This design was run with a modified .lib file in place of the original IHP SG13G2 PDK's. Gate delays, capacitances and power were changed (see the excerpt below), so these are not the results of the original IHP SG13G2. The PDK's .lef, .gds and wire RC files are unchanged.

File: config.mk
export PLATFORM = ihp-sg13g2
export DESIGN_NAME = mem_bus_arbiter
export DESIGN_NICKNAME = d
export VERILOG_FILES = /design/src/rtl/mem_bus_arbiter_pkg.sv /design/src/rtl/mem_bus_arbiter_mmio_decode.sv /design/src/rtl/mem_bus_arbiter.sv
export SDC_FILE = /design/constraint.sdc
export NUM_CORES = 1
export LEC_CHECK = 0
export ABC_CLOCK_PERIOD_IN_PS = 1400
export BUFFER_PORTS_ARGS = -buffer_cell sg13g2_buf_2
export CAP_MARGIN = 20
export CORE_MARGIN = 22
export CORE_UTILIZATION = 49
export DETAILED_ROUTE_END_ITERATION = 10
export LIB_FILES = /design/modified/sg13g2_stdcell_typ_1p20V_25C.lib
export PLACE_DENSITY = 0.88
export SLEW_MARGIN = 0
export SYNTH_ARGS = -nofsm -noshare
export SYNTH_HDL_FRONTEND = slang
export SYNTH_SLANG_ARGS = --single-unit
File: constraint.sdc
create_clock -name clk -period 1.4 [get_ports clk]
set_input_delay 0.28 -clock clk [delete_from_list [all_inputs] [get_ports clk]]
set_output_delay 0.28 -clock clk [all_outputs]
set_load 0.05 [all_outputs]
File: src/rtl/mem_bus_arbiter_pkg.sv
// Shared encodings for the CPU/DMA memory bus: command codes, FSM states,
// bus owner and the MMIO map.
package mem_bus_arbiter_pkg;

  typedef enum logic [1:0] {MNONE = 2'b00, MREAD = 2'b01, MWRITE = 2'b10} cmd_e;
  typedef enum logic [1:0] {IDLE = 2'b00, ADDR = 2'b01, DATA = 2'b10} state_e;
  typedef enum logic {OWN_CPU = 1'b0, OWN_DMA = 1'b1} owner_e;

  localparam int AW = 9;
  localparam logic [AW-1:0] MMIO_LED_ADDR = 9'h100;
  localparam logic [AW-1:0] MMIO_SW_ADDR  = 9'h140;

  // Only MREAD/MWRITE are real requests; 2'b11 counts as idle
  function automatic logic cmd_valid(input logic [1:0] cmd);
    return (cmd == MREAD) || (cmd == MWRITE);
  endfunction

endpackage

File: src/rtl/mem_bus_arbiter_mmio_decode.sv
// Address decode for the shared bus: RAM in the lower half, LED and switch
// registers at fixed addresses, everything else unmapped.
module mmio_decode import mem_bus_arbiter_pkg::*; #(
  parameter int            RAM_AW   = 8,
  parameter logic [AW-1:0] LED_ADDR = MMIO_LED_ADDR,
  parameter logic [AW-1:0] SW_ADDR  = MMIO_SW_ADDR
) (
  input  logic [AW-1:0] addr,
  output logic          sel_ram,
  output logic          sel_led,
  output logic          sel_sw
);

  assign sel_ram = ~addr[RAM_AW];
  assign sel_led = (addr == LED_ADDR);
  assign sel_sw  = (addr == SW_ADDR);

endmodule

File: src/rtl/mem_bus_arbiter.sv
// Round-robin arbiter sharing the single-port RAM and MMIO registers between
// the CPU and the DMA master. Each access is IDLE -> ADDR -> DATA.
module mem_bus_arbiter import mem_bus_arbiter_pkg::*; #(
  parameter int            DW       = 16,
  parameter int            RAM_AW   = 8,
  parameter logic [AW-1:0] LED_ADDR = MMIO_LED_ADDR,
  parameter logic [AW-1:0] SW_ADDR  = MMIO_SW_ADDR
) (
  input  logic              clk,
  input  logic              reset,
  input  logic [1:0]        cpu_cmd,
  input  logic [AW-1:0]     cpu_addr,
  input  logic [DW-1:0]     cpu_wdata,
  output logic [DW-1:0]     cpu_rdata,
  output logic              cpu_ready,
  input  logic              dma_req,
  input  logic              dma_we,
  input  logic [AW-1:0]     dma_addr,
  input  logic [DW-1:0]     dma_wdata,
  output logic [DW-1:0]     dma_rdata,
  output logic              dma_gnt,
  output logic              dma_done,
  output logic [RAM_AW-1:0] ram_addr,
  output logic              ram_we,
  output logic [DW-1:0]     ram_din,
  input  logic [DW-1:0]     ram_dout,
  input  logic [7:0]        sw_in,
  output logic [7:0]        ledr_out
);

  typedef struct packed {
    owner_e        own;
    logic          we;
    logic [AW-1:0] addr;
    logic [DW-1:0] wdata;
  } req_t;

  state_e        state_q, state_d;
  req_t          req_q;
  owner_e        last_q;
  logic          cpu_vld, dma_vld, pick_dma;
  logic          sel_ram, sel_led, sel_sw;
  logic [DW-1:0] rd_mux, cpu_rdata_q, dma_rdata_q;

  assign cpu_vld  = cmd_valid(cpu_cmd);
  assign dma_vld  = dma_req;
  // On contention the master that did not win last time goes next
  assign pick_dma = dma_vld & (~cpu_vld | (last_q == OWN_CPU));

  // Decode runs on the latched address so it is stable for ADDR and DATA
  mmio_decode #(.RAM_AW(RAM_AW), .LED_ADDR(LED_ADDR), .SW_ADDR(SW_ADDR)) u_dec (
    .addr    (req_q.addr),
    .sel_ram (sel_ram),
    .sel_led (sel_led),
    .sel_sw  (sel_sw)
  );

  // State register; async reset aborts any access in flight
  always_ff @(posedge clk or negedge reset) begin
    if (!reset) state_q <= IDLE;
    else        state_q <= state_d;
  end

  // Next state and handshake strobes, all decoded from state and req regs
  always_comb begin
    state_d   = state_q;
    ram_we    = 1'b0;
    cpu_ready = 1'b0;
    dma_gnt   = 1'b0;
    dma_done  = 1'b0;
    case (state_q)
      IDLE: if (cpu_vld | dma_vld) state_d = ADDR;
      ADDR: begin
        state_d = DATA;
        ram_we  = req_q.we & sel_ram;
        dma_gnt = (req_q.own == OWN_DMA);
      end
      DATA: begin
        state_d   = IDLE;
        dma_gnt   = (req_q.own == OWN_DMA);
        dma_done  = (req_q.own == OWN_DMA);
        cpu_ready = (req_q.own == OWN_CPU);
      end
      default: state_d = IDLE;
    endcase
  end

  // Latch the winner's request and remember who was granted
  always_ff @(posedge clk or negedge reset) begin
    if (!reset) begin
      req_q  <= '0;
      last_q <= OWN_DMA;
    end else if (state_q == IDLE && (cpu_vld | dma_vld)) begin
      req_q.own   <= pick_dma ? OWN_DMA : OWN_CPU;
      req_q.we    <= pick_dma ? dma_we : (cpu_cmd == MWRITE);
      req_q.addr  <= pick_dma ? dma_addr : cpu_addr;
      req_q.wdata <= pick_dma ? dma_wdata : cpu_wdata;
      last_q      <= pick_dma ? OWN_DMA : OWN_CPU;
    end
  end

  // LED register, written on the edge that closes the ADDR phase
  always_ff @(posedge clk or negedge reset) begin
    if (!reset)                                      ledr_out <= 8'h00;
    else if (state_q == ADDR && req_q.we && sel_led) ledr_out <= req_q.wdata[7:0];
  end

  // Read data source for the DATA phase
  always_comb begin
    rd_mux = '0;
    if (sel_ram)      rd_mux = ram_dout;
    else if (sel_led) rd_mux = {{(DW-8){1'b0}}, ledr_out};
    else if (sel_sw)  rd_mux = {{(DW-8){1'b0}}, sw_in};
  end

  // Keep each master's last read data once its DATA phase ends
  always_ff @(posedge clk or negedge reset) begin
    if (!reset) begin
      cpu_rdata_q <= '0;
      dma_rdata_q <= '0;
    end else if (state_q == DATA) begin
      if (req_q.own == OWN_CPU) cpu_rdata_q <= rd_mux;
      else                      dma_rdata_q <= rd_mux;
    end
  end

  assign cpu_rdata = cpu_ready ? rd_mux : cpu_rdata_q;
  assign dma_rdata = dma_done  ? rd_mux : dma_rdata_q;
  assign ram_addr  = req_q.addr[RAM_AW-1:0];
  assign ram_din   = req_q.wdata;

endmodule

File: ihp-sg13g2_excerpts/config.mk
# From ihp-sg13g2/config.mk (excerpt)
# A value set with ?= is a default, which the design's own settings replace.
export DONT_USE_CELLS += \
sg13g2_lgcp_1 \
sg13g2_sighold \
sg13g2_slgcp_1 \
sg13g2_dfrbp_2
export IO_PLACER_V ?= Metal2
export IO_PLACER_H ?= Metal3
export CORE_MARGIN ?= 17.5
export PLACE_DENSITY ?= 0.65
export MIN_ROUTING_LAYER    ?= Metal2
export MAX_ROUTING_LAYER    ?= Metal5
File: ihp-sg13g2_excerpts/tech.lef
# From ihp-sg13g2/lef/sg13g2_tech.lef (excerpt)
LAYER Metal1
  TYPE ROUTING ;
  DIRECTION HORIZONTAL ;
  PITCH 0.42 ;
  WIDTH 0.16 ;
END Metal1
LAYER Metal2
  TYPE ROUTING ;
  DIRECTION VERTICAL ;
  PITCH 0.48 ;
  WIDTH 0.20 ;
END Metal2
LAYER Metal3
  TYPE ROUTING ;
  DIRECTION HORIZONTAL ;
  PITCH 0.42 ;
  WIDTH 0.20 ;
END Metal3
LAYER Metal4
  TYPE ROUTING ;
  DIRECTION VERTICAL ;
  PITCH 0.48 ;
  WIDTH 0.20 ;
END Metal4
LAYER Metal5
  TYPE ROUTING ;
  DIRECTION HORIZONTAL ;
  PITCH 0.42 ;
  WIDTH 0.20 ;
END Metal5
# From ihp-sg13g2/lef/sg13g2_stdcell.lef (excerpt)
SITE CoreSite
  CLASS CORE ;
  SIZE 0.48 BY 3.78 ;
END CoreSite
File: ihp-sg13g2_excerpts/setRC.tcl
# From ihp-sg13g2/setRC.tcl (excerpt)
# kohm/um and pF/um, for estimates until the routed wires are extracted.
set_layer_rc -layer Metal2 -resistance 2.53519E-03 -capacitance 1.69121E-04
set_layer_rc -layer Metal3 -resistance 1.54329E-03 -capacitance 1.82832E-04
set_layer_rc -layer Metal4 -resistance 6.31424E-04 -capacitance 1.66454E-04
set_layer_rc -layer Metal5 -resistance 6.84051E-04 -capacitance 8.57431E-05
set_wire_rc -signal -resistance 2.07259E-03 -capacitance 1.73072E-04
set_wire_rc -clock -resistance 2.48603E-03 -capacitance 1.44812E-04
File: ihp-sg13g2_excerpts/modified/cells.lib
/* modified .lib: these are not the original PDK's values */
/* Excerpt of the modified library that the flow read. Cells: for some kinds of gate, the type with
   the most total area after synthesis (run 1). It also covers part of the worst setup path after
   synthesis (run 1). Some of that path's arcs have their delay table, with only the index points
   near the path's slews and loads. The other tables are samples, cut to their first index points.
   Other cells, attributes and tables are omitted. */
/* /design/modified/sg13g2_stdcell_typ_1p20V_25C.lib (modified) */
library (sg13g2_stdcell_typ_1p20V_25C) {
  delay_model : table_lookup;
  capacitive_load_unit (1,pf);
  leakage_power_unit : "1pW";
  time_unit : "1ns";
  voltage_unit : "1V";
  nom_voltage : 1.2;
  power_lut_template (POWER_7x7ds1) {
    variable_1 : input_transition_time;
    variable_2 : total_output_net_capacitance;
  }
  lu_table_template (TIMING_DELAY_7x7ds1) {
    variable_1 : input_net_transition;
    variable_2 : total_output_net_capacitance;
  }
  power_lut_template (passive_POWER_7x1ds1) {
    variable_1 : input_transition_time;
  }
  cell (sg13g2_a22oi_1) {
    area : 10.8486;
    cell_leakage_power : 245.791;
    pin (Y) {
      direction : "output";
      function : "!((A1*A2)+(B1*B2))";
      max_capacitance : 0.3;
      timing () {
        related_pin : "A1";
        timing_sense : negative_unate;
        timing_type : combinational;
        cell_rise (TIMING_DELAY_7x7ds1) {
          index_1 ("0.0186, 0.0966, 0.174");
          index_2 ("0.001, 0.0234");
          values ( \
            "0.041638, 0.142873", \
            "0.0631616, 0.168519", \
            "0.0759609, 0.189866" \
          );
        }
      }
    }
    pin (A1) {
      direction : "input";
      capacitance : 0.00226564;
      rise_capacitance : 0.00224882;
      fall_capacitance : 0.00228245;
    }
    pin (A2) {
      direction : "input";
      capacitance : 0.00225985;
      rise_capacitance : 0.00229735;
      fall_capacitance : 0.00222236;
    }
    pin (B1) {
      direction : "input";
      capacitance : 0.00221765;
      rise_capacitance : 0.00231779;
      fall_capacitance : 0.00211751;
    }
    pin (B2) {
      direction : "input";
      capacitance : 0.00220123;
      rise_capacitance : 0.00224752;
      fall_capacitance : 0.00215496;
    }
  }
  cell (sg13g2_and3_1) {
    area : 12.7008;
    cell_leakage_power : 239.059;
    pin (X) {
      direction : "output";
      function : "(A*B*C)";
      max_capacitance : 0.3;
      timing () {
        related_pin : "A";
        timing_sense : positive_unate;
        timing_type : combinational;
        cell_rise (TIMING_DELAY_7x7ds1) {
          index_1 ("0.0186, 0.0966");
          index_2 ("0.001, 0.0234, 0.039");
          values ( \
            "0.0647283, 0.119166, 0.150819", \
            "0.087624, 0.142429, 0.17429" \
          );
        }
      }
    }
    pin (A) {
      direction : "input";
      capacitance : 0.00248501;
      rise_capacitance : 0.00247803;
      fall_capacitance : 0.00249197;
    }
    pin (B) {
      direction : "input";
      capacitance : 0.00246412;
      rise_capacitance : 0.0025054;
      fall_capacitance : 0.00242284;
    }
    pin (C) {
      direction : "input";
      capacitance : 0.00247203;
      rise_capacitance : 0.00252508;
      fall_capacitance : 0.00241898;
    }
  }
  cell (sg13g2_buf_1) {
    area : 7.2576;
    cell_leakage_power : 231.666;
    pin (X) {
      direction : "output";
      function : "A";
      max_capacitance : 0.3;
      timing () {
        related_pin : "A";
        timing_sense : positive_unate;
        timing_type : combinational;
        cell_fall (TIMING_DELAY_7x7ds1) {
          index_1 ("0.0186, 0.0966");
          index_2 ("0.0234, 0.039");
          values ( \
            "0.116522, 0.154196", \
            "0.153507, 0.191252" \
          );
        }
      }
    }
    pin (A) {
      direction : "input";
      capacitance : 0.00162964;
      rise_capacitance : 0.00165077;
      fall_capacitance : 0.00160852;
    }
  }
  cell (sg13g2_dfrbpq_1) {
    area : 48.9888;
    cell_leakage_power : 684.091;
    pin (Q) {
      direction : "output";
      function : "IQ";
      max_capacitance : 0.3;
      timing () {
        related_pin : "CLK";
        timing_sense : non_unate;
        timing_type : rising_edge;
        cell_rise (TIMING_DELAY_7x7ds1) {
          index_1 ("0.0186, 0.0966");
          index_2 ("0.001, 0.0234");
          values ( \
            "0.162564, 0.230418", \
            "0.201638, 0.27009" \
          );
        }
      }
    }
    pin (CLK) {
      direction : "input";
      capacitance : 0.00221574;
      rise_capacitance : 0.00237548;
      fall_capacitance : 0.00202938;
      internal_power () {
        rise_power (passive_POWER_7x1ds1) {
          index_1 ("0.0186, 0.0966, 0.174");
          values ( \
            "0.0106049, 0.0102341, 0.0102594" \
          );
        }
      }
    }
    pin (D) {
      direction : "input";
      capacitance : 0.0011357;
      rise_capacitance : 0.00112762;
      fall_capacitance : 0.00114378;
    }
    pin (RESET_B) {
      direction : "input";
      capacitance : 0.00406933;
      rise_capacitance : 0.00407727;
      fall_capacitance : 0.0040627;
    }
    ff (IQ,IQN) {
      clear : "RESET_B'";
      clocked_on : "CLK";
      next_state : "D";
    }
  }
  cell (sg13g2_inv_1) {
    area : 5.4432;
    cell_leakage_power : 85.6844;
    pin (Y) {
      direction : "output";
      function : "!(A)";
      max_capacitance : 0.3;
      timing () {
        related_pin : "A";
        timing_sense : negative_unate;
        timing_type : combinational;
        cell_rise (TIMING_DELAY_7x7ds1) {
          index_1 ("0.0186, 0.0966");
          index_2 ("0.001, 0.0234, 0.039");
          values ( \
            "0.0242663, 0.100178, 0.151202", \
            "0.0470034, 0.150307, 0.203364" \
          );
        }
      }
    }
    pin (A) {
      direction : "input";
      capacitance : 0.00212191;
      rise_capacitance : 0.00216021;
      fall_capacitance : 0.00208363;
    }
  }
  cell (sg13g2_mux2_1) {
    area : 18.144;
    cell_leakage_power : 337.484;
    pin (X) {
      direction : "output";
      function : "(!S*A0)+(S*A1)";
      max_capacitance : 0.3;
      timing () {
        related_pin : "A0";
        timing_sense : positive_unate;
        timing_type : combinational;
        cell_rise (TIMING_DELAY_7x7ds1) {
          index_1 ("0.0186, 0.0966, 0.174");
          index_2 ("0.001, 0.0234, 0.039");
          values ( \
            "0.0598771, 0.1134, 0.147043", \
            "0.0867929, 0.140568, 0.174284", \
            "0.105109, 0.159561, 0.193385" \
          );
        }
      }
      internal_power () {
        related_pin : "S";
        rise_power (POWER_7x7ds1) {
          index_1 ("0.0186, 0.0966");
          index_2 ("0.001, 0.0234, 0.039");
          values ( \
            "0.00644451, 0.00671473, 0.00673426", \
            "0.00637966, 0.00663618, 0.00667764" \
          );
        }
      }
    }
    pin (A0) {
      direction : "input";
      capacitance : 0.00241908;
      rise_capacitance : 0.00245602;
      fall_capacitance : 0.00238213;
    }
    pin (A1) {
      direction : "input";
      capacitance : 0.00250961;
      rise_capacitance : 0.0025464;
      fall_capacitance : 0.00247282;
    }
    pin (S) {
      direction : "input";
      capacitance : 0.00439377;
      rise_capacitance : 0.00443403;
      fall_capacitance : 0.00435351;
    }
  }
  cell (sg13g2_nand2_1) {
    area : 7.2576;
    pin (Y) {
      direction : "output";
      function : "!(A*B)";
      max_capacitance : 0.3;
      timing () {
        related_pin : "B";
        timing_sense : negative_unate;
        timing_type : combinational;
        cell_fall (TIMING_DELAY_7x7ds1) {
          index_1 ("0.0186, 0.0966");
          index_2 ("0.001, 0.0234");
          values ( \
            "0.0269969, 0.0986948", \
            "0.0459647, 0.127096" \
          );
        }
      }
    }
    pin (A) {
      direction : "input";
      capacitance : 0.00196243;
      rise_capacitance : 0.0019908;
      fall_capacitance : 0.00193407;
    }
    pin (B) {
      direction : "input";
      capacitance : 0.00202512;
      rise_capacitance : 0.0021053;
      fall_capacitance : 0.00194494;
    }
  }
  cell (sg13g2_nand2b_1) {
    area : 9.072;
    cell_leakage_power : 249.519;
    pin (Y) {
      direction : "output";
      function : "!(!A_N*B)";
      max_capacitance : 0.3;
    }
    pin (A_N) {
      direction : "input";
      capacitance : 0.00152468;
      rise_capacitance : 0.00154503;
      fall_capacitance : 0.00150434;
    }
    pin (B) {
      direction : "input";
      capacitance : 0.00205725;
      rise_capacitance : 0.00213772;
      fall_capacitance : 0.00197679;
    }
  }
  cell (sg13g2_nor2b_1) {
    area : 9.072;
    cell_leakage_power : 191.479;
    pin (Y) {
      direction : "output";
      function : "!(A+!B_N)";
      max_capacitance : 0.3;
      timing () {
        related_pin : "B_N";
        timing_sense : positive_unate;
        timing_type : combinational;
        cell_rise (TIMING_DELAY_7x7ds1) {
          index_1 ("0.0186, 0.0966, 0.174");
          index_2 ("0.001, 0.0234, 0.039");
          values ( \
            "0.0833931, 0.235711, 0.339873", \
            "0.122298, 0.274903, 0.379385", \
            "0.147307, 0.300122, 0.404566" \
          );
        }
      }
    }
    pin (A) {
      direction : "input";
      capacitance : 0.0020172;
      rise_capacitance : 0.00206819;
      fall_capacitance : 0.00196621;
    }
    pin (B_N) {
      direction : "input";
      capacitance : 0.00156349;
      rise_capacitance : 0.00158433;
      fall_capacitance : 0.00154266;
    }
  }
  cell (sg13g2_o21ai_1) {
    area : 9.072;
    cell_leakage_power : 245.682;
    pin (Y) {
      direction : "output";
      function : "!((A1+A2)*B1)";
      max_capacitance : 0.3;
      timing () {
        related_pin : "A1";
        timing_sense : negative_unate;
        timing_type : combinational;
        cell_rise (TIMING_DELAY_7x7ds1) {
          index_1 ("0.0186, 0.0966, 0.174");
          index_2 ("0.0234, 0.039, 0.0648");
          values ( \
            "0.272825, 0.4038, 0.619782", \
            "0.312359, 0.44368, 0.659966", \
            "0.346193, 0.477995, 0.694537" \
          );
        }
      }
      internal_power () {
        related_pin : "B1";
        rise_power (POWER_7x7ds1) {
          index_1 ("0.0186, 0.0966, 0.174");
          index_2 ("0.001, 0.0234");
          values ( \
            "0.00136365, 0.00177718", \
            "0.00124016, 0.00158713", \
            "0.00135955, 0.00147065" \
          );
        }
      }
    }
    pin (A1) {
      direction : "input";
      capacitance : 0.00259609;
      rise_capacitance : 0.00266742;
      fall_capacitance : 0.00252477;
    }
    pin (A2) {
      direction : "input";
      capacitance : 0.00257226;
      rise_capacitance : 0.00271621;
      fall_capacitance : 0.00242832;
    }
    pin (B1) {
      direction : "input";
      capacitance : 0.00247142;
      rise_capacitance : 0.00254071;
      fall_capacitance : 0.00240212;
    }
  }
  cell (sg13g2_or3_1) {
    area : 12.7008;
    cell_leakage_power : 210.927;
    pin (X) {
      direction : "output";
      function : "(A+B+C)";
      max_capacitance : 0.3;
      timing () {
        related_pin : "A";
        timing_sense : positive_unate;
        timing_type : combinational;
        cell_rise (TIMING_DELAY_7x7ds1) {
          index_1 ("0.0186, 0.0966, 0.174");
          index_2 ("0.001, 0.0234, 0.039");
          values ( \
            "0.0794044, 0.162602, 0.216366", \
            "0.129694, 0.213377, 0.267091", \
            "0.163884, 0.24891, 0.302578" \
          );
        }
      }
    }
    pin (A) {
      direction : "input";
      capacitance : 0.00254235;
      rise_capacitance : 0.00255271;
      fall_capacitance : 0.00253199;
    }
    pin (B) {
      direction : "input";
      capacitance : 0.00247708;
      rise_capacitance : 0.00251309;
      fall_capacitance : 0.00244106;
    }
    pin (C) {
      direction : "input";
      capacitance : 0.00235502;
      rise_capacitance : 0.0024494;
      fall_capacitance : 0.00226064;
    }
  }
  cell (sg13g2_xor2_1) {
    area : 14.5152;
    cell_leakage_power : 314.189;
    pin (X) {
      direction : "output";
      function : "(A^B)";
      max_capacitance : 0.3;
      timing () {
        related_pin : "A";
        timing_sense : non_unate;
        timing_type : combinational;
        cell_rise (TIMING_DELAY_7x7ds1) {
          index_1 ("0.0186, 0.0966");
          index_2 ("0.001, 0.0234");
          values ( \
            "0.0610752, 0.198294", \
            "0.0908332, 0.232718" \
          );
        }
      }
    }
    pin (A) {
      direction : "input";
      capacitance : 0.00419405;
      rise_capacitance : 0.00424396;
      fall_capacitance : 0.00414412;
    }
    pin (B) {
      direction : "input";
      capacitance : 0.003749;
      rise_capacitance : 0.00380824;
      fall_capacitance : 0.00368975;
    }
  }
}
# results with the modified .lib
# After elaboration in Yosys (flattened, before gate mapping)
# Cells that the tools add are included.
[classes]
n_reduce_logical = 8
shift = 0
n_bitwise = 8
add_sub_neg = 0
multipliers = 0
n_div = 0
n_eq_ne = 7
n_lt_le_gt_ge = 0
n_mux = 15
[op_table]
columns = ["op", "count"]
rows = [
  ["2-to-1 mux 16 bit", 5],
  ["== test 9 bit (second input constant)", 2],
  ["2-to-1 mux 9 bit", 1],
  ["2-to-1 mux 8 bit", 1],
  ["2-to-1 mux 1 bit", 6],
  ["== test 2 x 1 -> 1 bit (second input constant)", 2],
  ["== test 2 bit (second input constant)", 2],
  ["inverter 1 bit", 4],
  ["one-hot mux 2 bit (2 select lines)", 1],
  ["AND reduction 2 bit", 2],
  ["logical AND 1 bit", 3],
  ["AND 1 bit", 2],
  ["zero test 2 bit", 1],
  ["2-to-1 mux 2 bit", 1],
  ["!= test 2 bit (second input constant)", 1],
  ["OR 1 bit", 2],
  ["OR reduction 2 bit", 1],
  ["logical OR 1 bit", 1],
]
[totals]
latchBits = 0
mem_bits_ro = 0
n_memories = 0
ramBits = 0
ff_bits = 70
wordCells = 47

# Logic depth before layout (Yosys ltp)
# Gate-level depths: netlist (run 1).
[logic_depth]
word_depth = 6
ltp_mapped = 6

# Modules after synthesis
# A second synthesis (run 1) with hierarchy kept.
[hier_totals]
cells_unflattened = 363
area_unflattened_um2 = 6340.4
[modules_own_cells]
columns = ["mod", "area_per_inst_um2", "n_inst", "cells_per_inst"]
rows = [
  ["mem_bus_arbiter", 6275.1, 1, 356],
  ["mmio_decode", 65.3, 1, 7],
]

# Least setup slack after synthesis (run 1)
# No wires, ideal clock.
[synth_timing]
path_type = "reg2reg"
from = "register state_q[1]"
to = "register dma_rdata_q[10]"
arrival_time_ns = 1.083
setup_ns = 0.310
path_buffers = 1
path_stages_with_launch = 5
setup_slack_ns = 0.007
path_cell_list = "dfrbpq_1 > nor2b_1 > nand2_1 > buf_1 > o21ai_1"
[synth_between]
elab_chain_cells = 2
[synth_rtl]
columns = ["element", "line_no", "source"]
rows = [
  ["from (decl)", "mem_bus_arbiter.sv:38", "state_e state_q, state_d;"],
  ["from (signal assigned)", "mem_bus_arbiter.sv:61", "else state_q <= state_d;"],
  ["== test 2 bit", "mem_bus_arbiter.sv:121", "end else if (state_q == DATA) begin"],
  ["AND reduction 2 bit (no line)", "-", ""],
  ["to (signal assigned)", "mem_bus_arbiter.sv:123", "else dma_rdata_q <= rd_mux;"],
  ["to (decl)", "mem_bus_arbiter.sv:43", "logic [DW-1:0] rd_mux, cpu_rdata_q, dma_rdata_q;"],
]
# No other way between the ends.
# A chain may end at the register's enable or synchronous reset.

# Final worst setup path (run 1)
[layout_timing]
from = "register ram_addr[4] (netlist name)"
to = "output port dma_rdata[0]"
[layout_between]
elab_chain_cells = 5
[layout_rtl]
columns = ["element", "line_no", "source"]
rows = [
  ["== test 9 bit", "mem_bus_arbiter_mmio_decode.sv:16", "assign sel_sw = (addr == SW_ADDR);"],
  ["2-to-1 mux 8 bit", "mem_bus_arbiter.sv:113", "else if (sel_sw) rd_mux = {{(DW-8){1'b0}}, sw_in};"],
  ["2-to-1 mux 16 bit *", "mem_bus_arbiter.sv:112", "else if (sel_led) rd_mux = {{(DW-8){1'b0}}, ledr_out};"],
  ["2-to-1 mux 16 bit *", "mem_bus_arbiter.sv:111", "if (sel_ram) rd_mux = ram_dout;"],
  ["2-to-1 mux 16 bit *", "mem_bus_arbiter.sv:128", "assign dma_rdata = dma_done ? rd_mux : dma_rdata_q;"],
  ["to (decl)", "mem_bus_arbiter.sv:20", "output logic [DW-1:0] dma_rdata,"],
]
# Mark *: on every way between the ends. The rest lies on a longest branch, timed or not.

# The excerpt's cells in the synthesized netlist (run 1)
[synth_cell_usage]
columns = ["lib_cell", "count", "total_area_um2"]
rows = [
  ["dfrbpq_1", 70, 3429.2],
  ["o21ai_1", 53, 480.8],
  ["mux2_1", 24, 435.5],
  ["a22oi_1", 26, 282.1],
  ["buf_1", 36, 261.3],
  ["inv_1", 32, 174.2],
  ["nand2b_1", 17, 154.2],
  ["nand2_1", 20, 145.2],
  ["nor2b_1", 11, 99.8],
  ["xor2_1", 1, 14.5],
  ["and3_1", 1, 12.7],
  ["or3_1", 1, 12.7],
  ["types not in the excerpt (9)", 21, 214.1],
  ["all cells", 313, 5716.2],
]

# Worst setup path after synthesis (run 1), arc by arc
# No wires, ideal clock.
[synth_path_start]
path_type = "reg2reg"
launch_clk_at_ns = 0.0000
[synth_path_arcs]
columns = ["lib_cell", "arc", "edges", "input_slew_ns", "load_pF", "arc_delay_ns"]
rows = [
  ["dfrbpq_1", "CLK->Q", "rise->rise", 0.0000, 0.0057, 0.1676],
  ["nor2b_1", "B_N->Y", "rise->rise", 0.0367, 0.0069, 0.1324],
  ["nand2_1", "B->Y", "rise->fall", 0.0888, 0.0154, 0.0955],
  ["buf_1", "A->X", "fall->fall", 0.0783, 0.0241, 0.1465],
  ["o21ai_1", "A1->Y", "fall->rise", 0.0888, 0.0511, 0.5414],
]
[synth_capture]
arrival_time_ns = 1.0833
required_time_ns = 1.0903
setup_slack_ns = 0.0070

# results with the modified .lib
==> summary.txt, run 1 <==
Detailed routing
  – Antenna viol nets, final: 0
  – First-iteration detailed-routing DRC count: between 200 and 250
  – Metal2 WL: around 9.0 mm
  – Via-per-instance ratio: 5.78
  – Drt first pass iters: 4
  – WL Metal3: approximately 6.5 mm
  – # DRC: 0
  – Vias: 3229
  – WL final: approximately 16 mm
  – WL/cell: between 20 and 30 µm
  – Metal4 routed wirelength: 845 µm

Synthesis
  – Simple-gate share of the synthesized area: 8.70%
  – XOR/XNOR Fraction of Synth Area: less than 1%
  – Mapped Area: between 5000 and 6000 µm²
  – Sequential-to-total area share from yosys stat: 60.0%
  – Compound-Gate Fraction of Synth Area: ~15%
  – Largest family of logic cells by synthesized area: compound AO/OA/AOI/OAI gates
  – Synth cell types: 21
  – Syn_nets: 393
  – Synthesized area per cell: between 15 and 20 µm²
  – Primary FF master, synth: dfrbpq_1
  – Post-synth top area share: 60.0%
  – Area leader, netlist: dfrbpq_1
  – Synth warn: 1
  – Flops & latches, synth: 70
  – Portion of netlist area occupied by mux cells: roughly 7.6%
  – Largest cells by area after synthesis: dfrbpq_1 (60%), o21ai_1 (8.4%), mux2_1 (7.6%)
  – Cells after synthesis: roughly 310

Timing
  – Clock Skews: approximately 0.008 ns
  – Final Max Tran Viols: 0
  – Period utilization: 120%
  – Worst setup margin: -0.283 ns
  – Slew HR: 89.1%
  – Worst-Margin Slew: around 0.27 ns
  – Unrepaired setup endpoints after global routing: yes
  – Final min period: between 1.5 and 2 ns
  – Hold Fails Final Rpt: 0
  – Max-fanout violation count: 1
  – Setup violations, final: 33
  – Setup TNS: -6.05 ns
  – Maximum clock rate: between 500 and 600 MHz

Critical path
  – Worst R2R Setup Slack: -0.08 ns
  – Critical path launch point type: flip-flop
  – Register-to-Register Path Depth: 14
  – Critical path fanouts, max: 8
  – Reg2reg end: dma_rdata_q[14]
  – Worst EP arrival: between 1 and 1.5 ns
  – CP Data Required Time: 1.12 ns
  – Worst setup path class: reg2out
  – Crit end category: primary output
  – Reg-to-Reg Start: state_q[1]

Placed design
  – Buffers on Ports: between 100 and 150
  – Post-DP HPWL: ~12 mm
  – Final GP Congestion: 0.569
  – Place WS: -0.0232 ns
  – Placed Cells: around 460

Power and ir drop
  – Leak: 0.474 µW
  – Register share of total power: about two fifths
  – Total power: about 10000 µW
  – Max IR drop VDD: approximately 16 mV
  – Net Switching: around 3500 µW
  – Cell internal pwr: roughly 7000 µW
  – Clock Power Share: 13.2%
  – PwrDens: between 1000 and 1500 nW/µm²
  – Sw Ratio: approximately 34%
  – Comb power frac: 48.5%

Final layout
  – Fraction of layout instances using a drive strength above 1: roughly a third
  – Diodes inserted: 0
  – # nets final: ~630
  – FILL cells: 445
  – Final Non-Filler Cells: between 500 and 600
  – Core Util, Final: between 70% and 80%
  – Area delta synth->final: 53.1%

Floorplanning
  – # Taps: 0
  – Die width: approximately 150 µm
  – Die area: 23100 µm²
  – Die height: approximately 150 µm
  – I/O Pins: roughly 150
  – Row cnt: 28
  – Initial Util: roughly half
  – Core Footprint: ~11000 µm²

Outcome
  – Failing checks: fanout limit, setup timing
  – Run status: complete, but fails checks

Clock network
  – CTS Sinks: 70
  – Inserted Clock Buffers: 17
  – Worst-Skew Late Latency: 0.32 ns
  – Clock Tree Buf Depth: 2
  – Clk slew on worst S/H paths: about 0.030 ns
  – TritonCTS clock tree: built
  – CTS H-tree depth: 4
  – Root buf cell: buf_4

Min path
  – Hold Path Class: in2reg
  – Hold path cells: 3
  – HP Start: cpu_wdata[13]
  – Hold path endpoint: ram_din[13]

Global routing
  – All-Layer GR Usage: 9.52%
  – Largest net degree at the start of global routing: 17
  – Antenna violations before repair: 0
  – Total grt overflow: 0
  – Global-route wire length before repair: roughly 24 mm
  – Vias in the first global route: 3181

Flow run
  – Max-cap violations: 0
per-layer routing:
layer   GRT usage, %  share of wire, %  vias up
Metal2          26.3                55     1509
Metal1             -                 -     1580
Metal3          13.1                40      135
Metal5             0             0.098        -
Metal4         0.335               5.2        5
synthesized netlist by cell type, types with 2 or more instances:
master     n
nor2b_1   11
a22oi_1   26
o21ai_1   53
buf_1     36
nand2_1   20
buf_2      3
dfrbpq_1  70
nor2_1     3
mux2_1    24
inv_1     32
nand2b_1  17
buf_4      2
a21oi_1    8
worst max-delay path by stage:
| stage | cells after the start | slack, ns | from | to |
|---|---|---|---|---|
| 3_5_place_dp | 6 | -0.02 | ram_addr[1] | cpu_rdata[1] |
| 3_3_place_gp | 6 | 0.09 | ram_addr[1] | cpu_rdata[7] |
| 2_1_floorplan | 4 | 0.007 | state_q[1] | dma_rdata_q[10] |
| 4_1_cts | 6 | -0.28 | ram_addr[4] | dma_rdata[1] |
| 6_report | 7 | -0.28 | ram_addr[4] | dma_rdata[0] |
| 5_1_grt | 7 | -0.38 | ram_addr[4] | dma_rdata[0] |
per-stage QoR:
stage | instance area [µm²] | hold WS, ns
after floorplan | 5720 | 0.256
after CTS | 8570 | 0.137
after detailed placement | 7060 | 0.282
final | 8750 | 0.145
after global routing | 8750 | 0.122
after global placement | 7060 | 0.276
power groups by stage:
stage                     clock [µW]  combinational [µW]  sequential [µW]
after global routing            1490                5390             4070
after detailed placement           0                3590             4020
final                           1390                5090             4010
after floorplan                    0                2490             3970
after global placement             0                3500             4000
after CTS                       1400                4840             4000
cell type report:
type                            instances  area [µm²]  area share [%]
Timing Repair Buffer                  260        2880            32.9
Clock inverter                         10        54.4           0.622
Clock buffer                           17         392            4.48
Multi-Input combinational cell        170        1810            20.7
Sequential cell                        70        3430            39.2
Inverter                               32         178            2.03
cells in the final DEF (no fill, tap or decap):
master	n
mux2_1	24
nand2_1	18
nand2b_1	17
and2_1	1
nand4_1	1
or3_1	1
dfrbpq_2	1
and3_1	1
inv_1	40
o21ai_1	53
nor4_2	1
nor2_2	1
nand2_2	2
buf_2	121
a22oi_1	26
dfrbpq_1	69
buf_16	2
inv_2	2
buf_8	58
buf_1	93
nand3_1	1
buf_4	3
a21o_1	1
xor2_1	1
nor2b_1	9
nor2b_2	2
nor2_1	2
a21oi_1	8
what timing repair did:
item / CTS / global route
pin swaps: 25 / 12
resized for setup: 89 / 18
endpoints found under the setup margin: 34 / 39
setup buffers: 59 / 27
hold buffers: 0 / 0
critical path: stages, from the launching register on:
cell	delay (ns)
dfrbpq_2	0.19
nor4_2	0.18
nand4_1	0.15
buf_8	0.13
o21ai_1	0.11
buf_2	0.12
mux2_1	0.09
buf_8	0.10
flip-flops by register name, indices dropped and copies added (netlist names):
signal,cells
dma_rdata_q,16
ledr_out,8
ram_addr,8
cpu_rdata_q,16
req_q,3
ram_din,16
state_q,2
last_q,1
logic make-up after synthesis:
kind of cell | count (synthesis)
AOI/OAI and AO/OA | 88
xor gates and xnor gates | 1
buffers and inverters | 73
DFF | 70
muxes | 24
and+or+nand+nor | 57
Note: power is estimated with default switching activity, not from simulation.
==> inputs of run 2 (changes only) <==
==> constraint.sdc (replaced) <==
create_clock -name clk -period 1.4 [get_ports clk]
set_input_delay 0.14 -clock clk [delete_from_list [all_inputs] [get_ports clk]]
set_output_delay 0.14 -clock clk [all_outputs]
set_load 0.05 [all_outputs]
# results with the modified .lib
==> run 2 against run 1 <==
The flow still finishes with violations (fanout limit, setup timing). Clock skew fell by 0.0047 ns. Hold slack got worse by 0.13 ns. Cell count fell by 3.6%. Routed wire length down 2.6%. Sequential power hardly changed. Die area stayed put. Via count shrank 6.1%. Core utilization is 1.7 points lower. Worst setup slack better by 0.14 ns. Non-clock buffer count decreased by 20. Combinational power fell by 6.3%. Largest power group unchanged.
==> summary.txt, run 2 (synthesis gave the netlist of run 1 again) <==
Critical path
  – Worst setup path class: reg2out
  – Worst path most repeated cell: buf_8
  – Reg-to-Reg Start: state_q[1]
  – Critical path launch point type: flip-flop
  – Register-to-Register Path Depth: 12
  – Worst R2R Setup Slack: -0.01 ns
  – Crit end category: primary output
  – CP Data Required Time: between 1 and 1.5 ns
  – Max stage delay on crit path: 0.19 ns
  – CP max-delay cell: dfrbpq_2
  – CP Cell Sequence: nor4_2 -> nand4_1 -> buf_8 -> o21ai_1 -> mux2_1 -> buf_8
  – Worst EP arrival: around 1.4 ns
  – Critical path fanouts, max: 8
  – Reg2reg end: cpu_rdata_q[11]

Timing
  – Period utilization: 110%
  – Slew HR: between 80% and 90%
  – Unrepaired setup endpoints after global routing: yes
  – Worst-Margin Slew: about 0.29 ns
  – Setup violations, final: 20
  – Clock Skews: ~0.0033 ns
  – Final min period: around 1.5 ns
  – Hold WS: approximately 0.014 ns
  – Final Max Tran Viols: 0
  – Maximum clock rate: 648 MHz
  – Worst setup margin: -0.143 ns
  – Hold Fails Final Rpt: 0
  – Max-fanout violation count: 1

Detailed routing
  – # DRC: 0
  – Top Layer Used: Metal4
  – First-iteration detailed-routing DRC count: 150
  – WL Metal3: ~6.2 mm
  – WL/cell: roughly 30 µm
  – WL final: roughly 16 mm
  – Metal4 routed wirelength: about 720 µm
  – Metal2 WL: 8.96 mm
  – Drt first pass iters: 4
  – Via-per-instance ratio: ~5.6
  – Antenna viol nets, final: 0
  – Vias: about 3.0k

Clock network
  – CTS H-tree depth: 4
  – Clock Tree Buf Depth: 2
  – Clk slew on worst S/H paths: ~0.030 ns
  – Inserted Clock Buffers: 17
  – TritonCTS clock tree: built
  – Worst-Skew Late Latency: 0.32 ns
  – Root buf cell: buf_4
  – CTS Sinks: 70

Global routing
  – Antenna violations before repair: 0
  – Global-route wire length before repair: between 20 and 25 mm
  – Largest net degree at the start of global routing: 17
  – Total grt overflow: 0
  – All-Layer GR Usage: just under 9%
  – Vias in the first global route: between 3k and 4k

Floorplanning
  – Die area: between 20000 and 25000 µm²
  – Die width: roughly 150 µm
  – # Taps: 0
  – Core Footprint: around 11000 µm²
  – I/O Pins: about 150
  – Die height: approximately 150 µm
  – Row cnt: 28
  – Initial Util: between 50 and 60%

Placed design
  – Post-DP HPWL: around 12 mm
  – Buffers on Ports: approximately 150
  – Area after DPL: between 7000 and 8000 µm²
  – Final GP Congestion: approximately 0.57

Final layout
  – Finished Cell Area: ~8600 µm²
  – Area delta synth->final: 49.6%
  – Fraction of layout instances using a drive strength above 1: 34.5%
  – # nets final: around 610
  – Diodes inserted: 0
  – Commonest non-fill, non-tap cells in the layout: buf_2 (121), buf_1 (70), dfrbpq_1 (67)
  – Most common cell after layout, fill and taps aside: buf_2

Min path
  – Hold Path Class: in2reg
  – Hold path endpoint: ram_din[2]
  – HP Start: cpu_wdata[2]
  – Hold path cells: 3

Power and ir drop
  – Max IR drop VDD: 22.2 mV
  – Leak: 0.486 µW
  – PwrDens: between 1000 and 1500 nW/µm²

Flow run
  – Max-cap violations: 0

Outcome
  – Run status: complete, but fails checks
  – Failing checks: fanout limit, setup timing
-- run 2: changes by cell type in the layout (fill, tap and decap cells not counted), sizes merged --
cell	delta
buf	-28
dlygate4sd3	+8
-- run 2: repair_timing --
action                                  4_1_cts  5_1_grt
hold buffers                                  1        7
pin swaps                                    14       16
setup buffers                                22       24
resized for setup                            56       35
endpoints found under the hold margin         1        6
endpoints found under the setup margin       29       35
-- run 2: worst max path at each step --
stage | start | cells after the start | slack (ns) | endpoint
2_1_floorplan | state_q[1] | 4 | 0.007 | dma_rdata_q[10]
3_3_place_gp | ram_addr[0] | 6 | 0.18 | cpu_rdata[7]
3_5_place_dp | ram_addr[0] | 6 | 0.1 | dma_rdata[1]
5_1_grt | ram_addr[4] | 6 | -0.24 | cpu_rdata[6]
6_report | ram_addr[4] | 6 | -0.14 | cpu_rdata[6]
4_1_cts | ram_addr[4] | 6 | -0.11 | dma_rdata[6]
-- run 2: worst max-delay path, delay by kind of cell, from the launching register on --
kind            cells  cell delay, ns
compound gates      1            0.19
buf+inv             2            0.24
flops               1            0.19
mux                 1            0.14
simple gates        2            0.33
-- run 2: report_power, final --
part | internal, µW | switching, µW
Sequential | 3760 | 248
Clock | 916 | 463
Combinational | 2050 | 2720
-- run 2: layout make-up --
type / count / area, µm²
clock buffer: 17 / 392
clock inverter: 10 / 54.4
multi-input combinational: 170 / 1810
sequential: 70 / 3430
timing repair buffer: 240 / 2690
inverter: 32 / 174
fill: 461 / 2830
-- run 2: layer usage --
metal	up-vias	global-route usage, %
Metal4	0	0.177
Metal1	1533	-
Metal3	102	12.3
Metal5	-	0
Metal2	1396	24.3
-- run 2: through the flow --
| stage | TNS, ns | instances | util, % | setup slack (ns) | power [µW] |
|---|---|---|---|---|---|
| floorplan | 0 | 313 | - | 0.00704 | 6460 |
| global placement | 0 | 461 | 61.9 | 0.179 | 7490 |
| detailed placement | 0 | 461 | 61.9 | 0.0952 | 7610 |
| CTS | -1.22 | 511 | 70.6 | -0.106 | 9660 |
| global route | -4.13 | 539 | 75.2 | -0.239 | 10600 |
| finish | -1.59 | 539 | 75.2 | -0.143 | 10200 |
==> inputs of run 3 (changes only) <==
--- a/config.mk
+++ b/config.mk
@@ -5,14 +5,16 @@
 export SDC_FILE = /design/constraint.sdc
 export NUM_CORES = 1
 export LEC_CHECK = 0
+export ABC_AREA = 1
 export ABC_CLOCK_PERIOD_IN_PS = 1400
 export BUFFER_PORTS_ARGS = -buffer_cell sg13g2_buf_2
 export CAP_MARGIN = 20
 export CORE_MARGIN = 22
-export CORE_UTILIZATION = 49
+export CORE_UTILIZATION = 51
 export DETAILED_ROUTE_END_ITERATION = 10
 export LIB_FILES = /design/modified/sg13g2_stdcell_typ_1p20V_25C.lib
 export PLACE_DENSITY = 0.88
+export SETUP_SLACK_MARGIN = 0.05
 export SLEW_MARGIN = 0
 export SYNTH_ARGS = -nofsm -noshare
 export SYNTH_HDL_FRONTEND = slang
# results with the modified .lib
==> run 3 against run 2 <==
The flow finishes with violations (fanout limit). Critical path depth grew 3. Routed wire length grew 9.5%. Maximum frequency grew 16%. Core utilization shrank 5.1 points. Register-to-register slack gained 0.41 ns. Synthesized area grew 20%. Critical endpoint is now dma_rdata[2]. Highest routed layer unchanged. Combinational power is essentially flat. Largest power group unchanged. Cell count grew 19%. Sequential share of layout area shrank 2.8 points. Synthesized cell count grew 40%. Flip-flop and latch count is the same.
==> summary.txt, run 3 <==
Floorplanning
  – Die height: between 150 and 200 µm
  – I/O Pins: around 150
  – Die area: approximately 26000 µm²
  – # Taps: 0
  – Initial Util: between 50% and 60%
  – Core Footprint: around 13000 µm²
  – Row cnt: 30
  – Die width: between 150 and 200 µm

Synthesis
  – Synthesized area per cell: 15.6 µm²
  – Flops & latches, synth: 70
  – Most frequent cell after synthesis: nand2_1
  – Largest cells by area after synthesis: dfrbpq_1 (50%), nand2_1 (21%), nand2_2 (7.9%)
  – Sequential-to-total area share from yosys stat: 50.1%
  – Syn_nets: 518
  – Post-synth top area share: 50.1%
  – Area leader, netlist: dfrbpq_1
  – Synth cell types: 21
  – Cells after synthesis: between 400 and 500
  – Primary FF master, synth: dfrbpq_1
  – Mapped Area: roughly 6800 µm²
  – Synth cell count leaders: nand2_1 (196), dfrbpq_1 (70), nand2_2 (50)
  – Synth warn: 1

Critical path
  – Worst setup path class: reg2out
  – Max stage delay on crit path: approximately 0.19 ns
  – Critical path fanouts, max: 6
  – Worst EP arrival: approximately 1.2 ns
  – CP max-delay cell: dfrbpq_2
  – CP Cell Sequence: inv_2 -> nand2_2 -> nor2_2 -> buf_8 -> nand4_1 -> nand3_1 -> nand2_1 -> nand2_2 -> buf_8
  – Worst path buffer plus inverter count: 3
  – Top cell family by delay on the critical path: simple AND/OR/NAND/NOR gates
  – Worst R2R Setup Slack: around 0.4 ns
  – Critical path launch point type: flip-flop
  – Crit end category: primary output
  – CP Data Required Time: ~1.3 ns

Timing
  – Unrepaired setup endpoints after global routing: yes
  – Setup violations, final: 0
  – Clock Skews: roughly 0.0052 ns
  – Slew HR: 90.5%
  – Hold Fails Final Rpt: 0
  – Worst setup margin: between 0.06 and 0.07 ns
  – Final min period: roughly 1.3 ns
  – Final Max Tran Viols: 0
  – Worst-Margin Slew: approximately 0.24 ns
  – Period utilization: between 90% and 100%
  – Setup TNS: 0 ns
  – Maximum clock rate: approximately 750 MHz
  – Max-fanout violation count: 1

Final layout
  – Most common cell after layout, fill and taps aside: nand2_1
  – Area delta synth->final: 34.3%
  – Commonest non-fill, non-tap cells in the layout: nand2_1 (172), buf_2 (125), nand2_2 (74)
  – Diodes inserted: 0
  – Fraction of layout instances using a drive strength above 1: between 40% and 50%
  – Finished Cell Area: between 9000 and 10000 µm²
  – # nets final: between 700 and 800

Power and ir drop
  – Cell internal pwr: roughly 6600 µW
  – Register share of total power: ~39%
  – Net Switching: ~3600 µW
  – Max IR drop VDD: about 16 mV
  – Comb power frac: 47.1%
  – Leak: about 0.61 µW
  – PwrDens: between 1000 and 1500 nW/µm²
  – Sw Ratio: 35.2%
  – Clock Power Share: approximately 14%

Clock network
  – Inserted Clock Buffers: 17
  – Root buf cell: buf_4
  – CTS H-tree depth: 4
  – Clk slew on worst S/H paths: 0.03 ns
  – TritonCTS clock tree: built
  – Worst-Skew Late Latency: 0.33 ns
  – CTS Sinks: 70
  – Clock Tree Buf Depth: 2

Outcome
  – Failing checks: fanout limit
  – Run status: complete, but fails checks

Placed design
  – Post-DP HPWL: around 13 mm
  – Final GP Congestion: approximately 0.61
  – Area after DPL: just under 8000 µm²
  – Buffers on Ports: ~150
  – Place WS: between 0.2 and 0.25 ns

Detailed routing
  – # DRC: 0
  – Metal4 routed wirelength: around 500 µm
  – WL/cell: approximately 27 µm
  – Drt first pass iters: 4
  – Antenna viol nets, final: 0
  – Metal2 WL: 9.03 mm
  – First-iteration detailed-routing DRC count: between 150 and 200
  – Via-per-instance ratio: ~5.5
  – WL final: between 15 and 20 mm
  – WL Metal3: between 7 and 8 mm
  – Vias: ~3.5k

Global routing
  – Largest net degree at the start of global routing: 17
  – Global-route wire length before repair: about 24 mm
  – All-Layer GR Usage: 8.65%
  – Vias in the first global route: ~3.6k
  – Total grt overflow: 0
  – Antenna violations before repair: 0

Flow run
  – Max-cap violations: 0

Min path
  – Hold Path Class: in2reg
==> run 3: power by group through the flow <==
stage | Sequential (µW) | Combinational (µW) | Clock [µW]
after floorplan | 3930 | 2950 | 0
after global placement | 3950 | 3690 | 0
after detailed placement | 3970 | 3780 | 0
after CTS | 3950 | 4130 | 1400
after global routing | 4030 | 5090 | 1510
final | 3970 | 4790 | 1400
==> run 3: what timing repair did <==
| item | CTS | global route |
|---|---|---|
| setup endpoints to repair | 31 | 31 |
| gates cloned | 0 | 0 |
| pin swaps | 3 | 18 |
| hold buffers | 0 | 2 |
| resized for setup | 46 | 67 |
| setup buffers | 6 | 19 |
| endpoints found under the hold margin | 0 | 2 |
==> run 3: tightest hold or removal path: cells and delay by family <==
kind                   cells  cell delay [ns]
and+or+nand+nor            4             0.11
buffers and inverters      1             0.06
==> run 3: logic make-up (layout without fill, tap and decap cells) <==
| kind of cell | after synthesis | in the layout | synth area share [%] |
|---|---|---|---|
| XOR/XNOR | 1 | 1 | 0.212 |
| AO/OA/AOI/OAI | 1 | 1 | 0.185 |
| multiplexers | 16 | 16 | 4.24 |
| flip-flops | 70 | 70 | 50.1 |
| buffers and inverters | 56 | 259 | 9.78 |
| AND/OR/NAND/NOR | 294 | 294 | 35.5 |
==> run 3: layout make-up <==
type | count | area [µm²]
fill | 612 | 3920
sequential | 70 | 3440
multi-input combinational | 312 | 2850
timing repair buffer | 220 | 2380
clock buffer | 17 | 392
inverter | 12 | 85.3
clock inverter | 10 | 54.4
==> run 3: stage by stage <==
step                hold WS [ns]  cells  util, %  power, µW
global placement           0.259    587     60.5       7630
detailed placement         0.262    587     60.5       7760
finish                    0.0125    641     70.1      10200
global route            -0.00526    641     70.1      10600
floorplan                  0.241    438        -       6880
CTS                      0.00118    620     65.9       9490
==> run 3: path summary, 6_finish.rpt <==
path	startpoint	endpoint	depth (start not counted)
max	ram_addr[7]	dma_rdata[2]	9
min	dma_wdata[10]	ram_din[10]	5
max reg2reg	ram_addr[7]	ledr_out[3]	8
min reg2reg	ram_din[11]	ram_din[11]	2
max in group asynchronous	reset	ram_addr[4]	3
min in group asynchronous	reset	ram_din[4]	1
==> run 3: per-layer routing <==
metal	vias up	GRT usage, %	part of all wire (%)
Metal1	1797	-	-
Metal4	0	0.0711	2.9
Metal2	1618	20.9	52
Metal5	-	0	0
Metal3	90	14.3	45
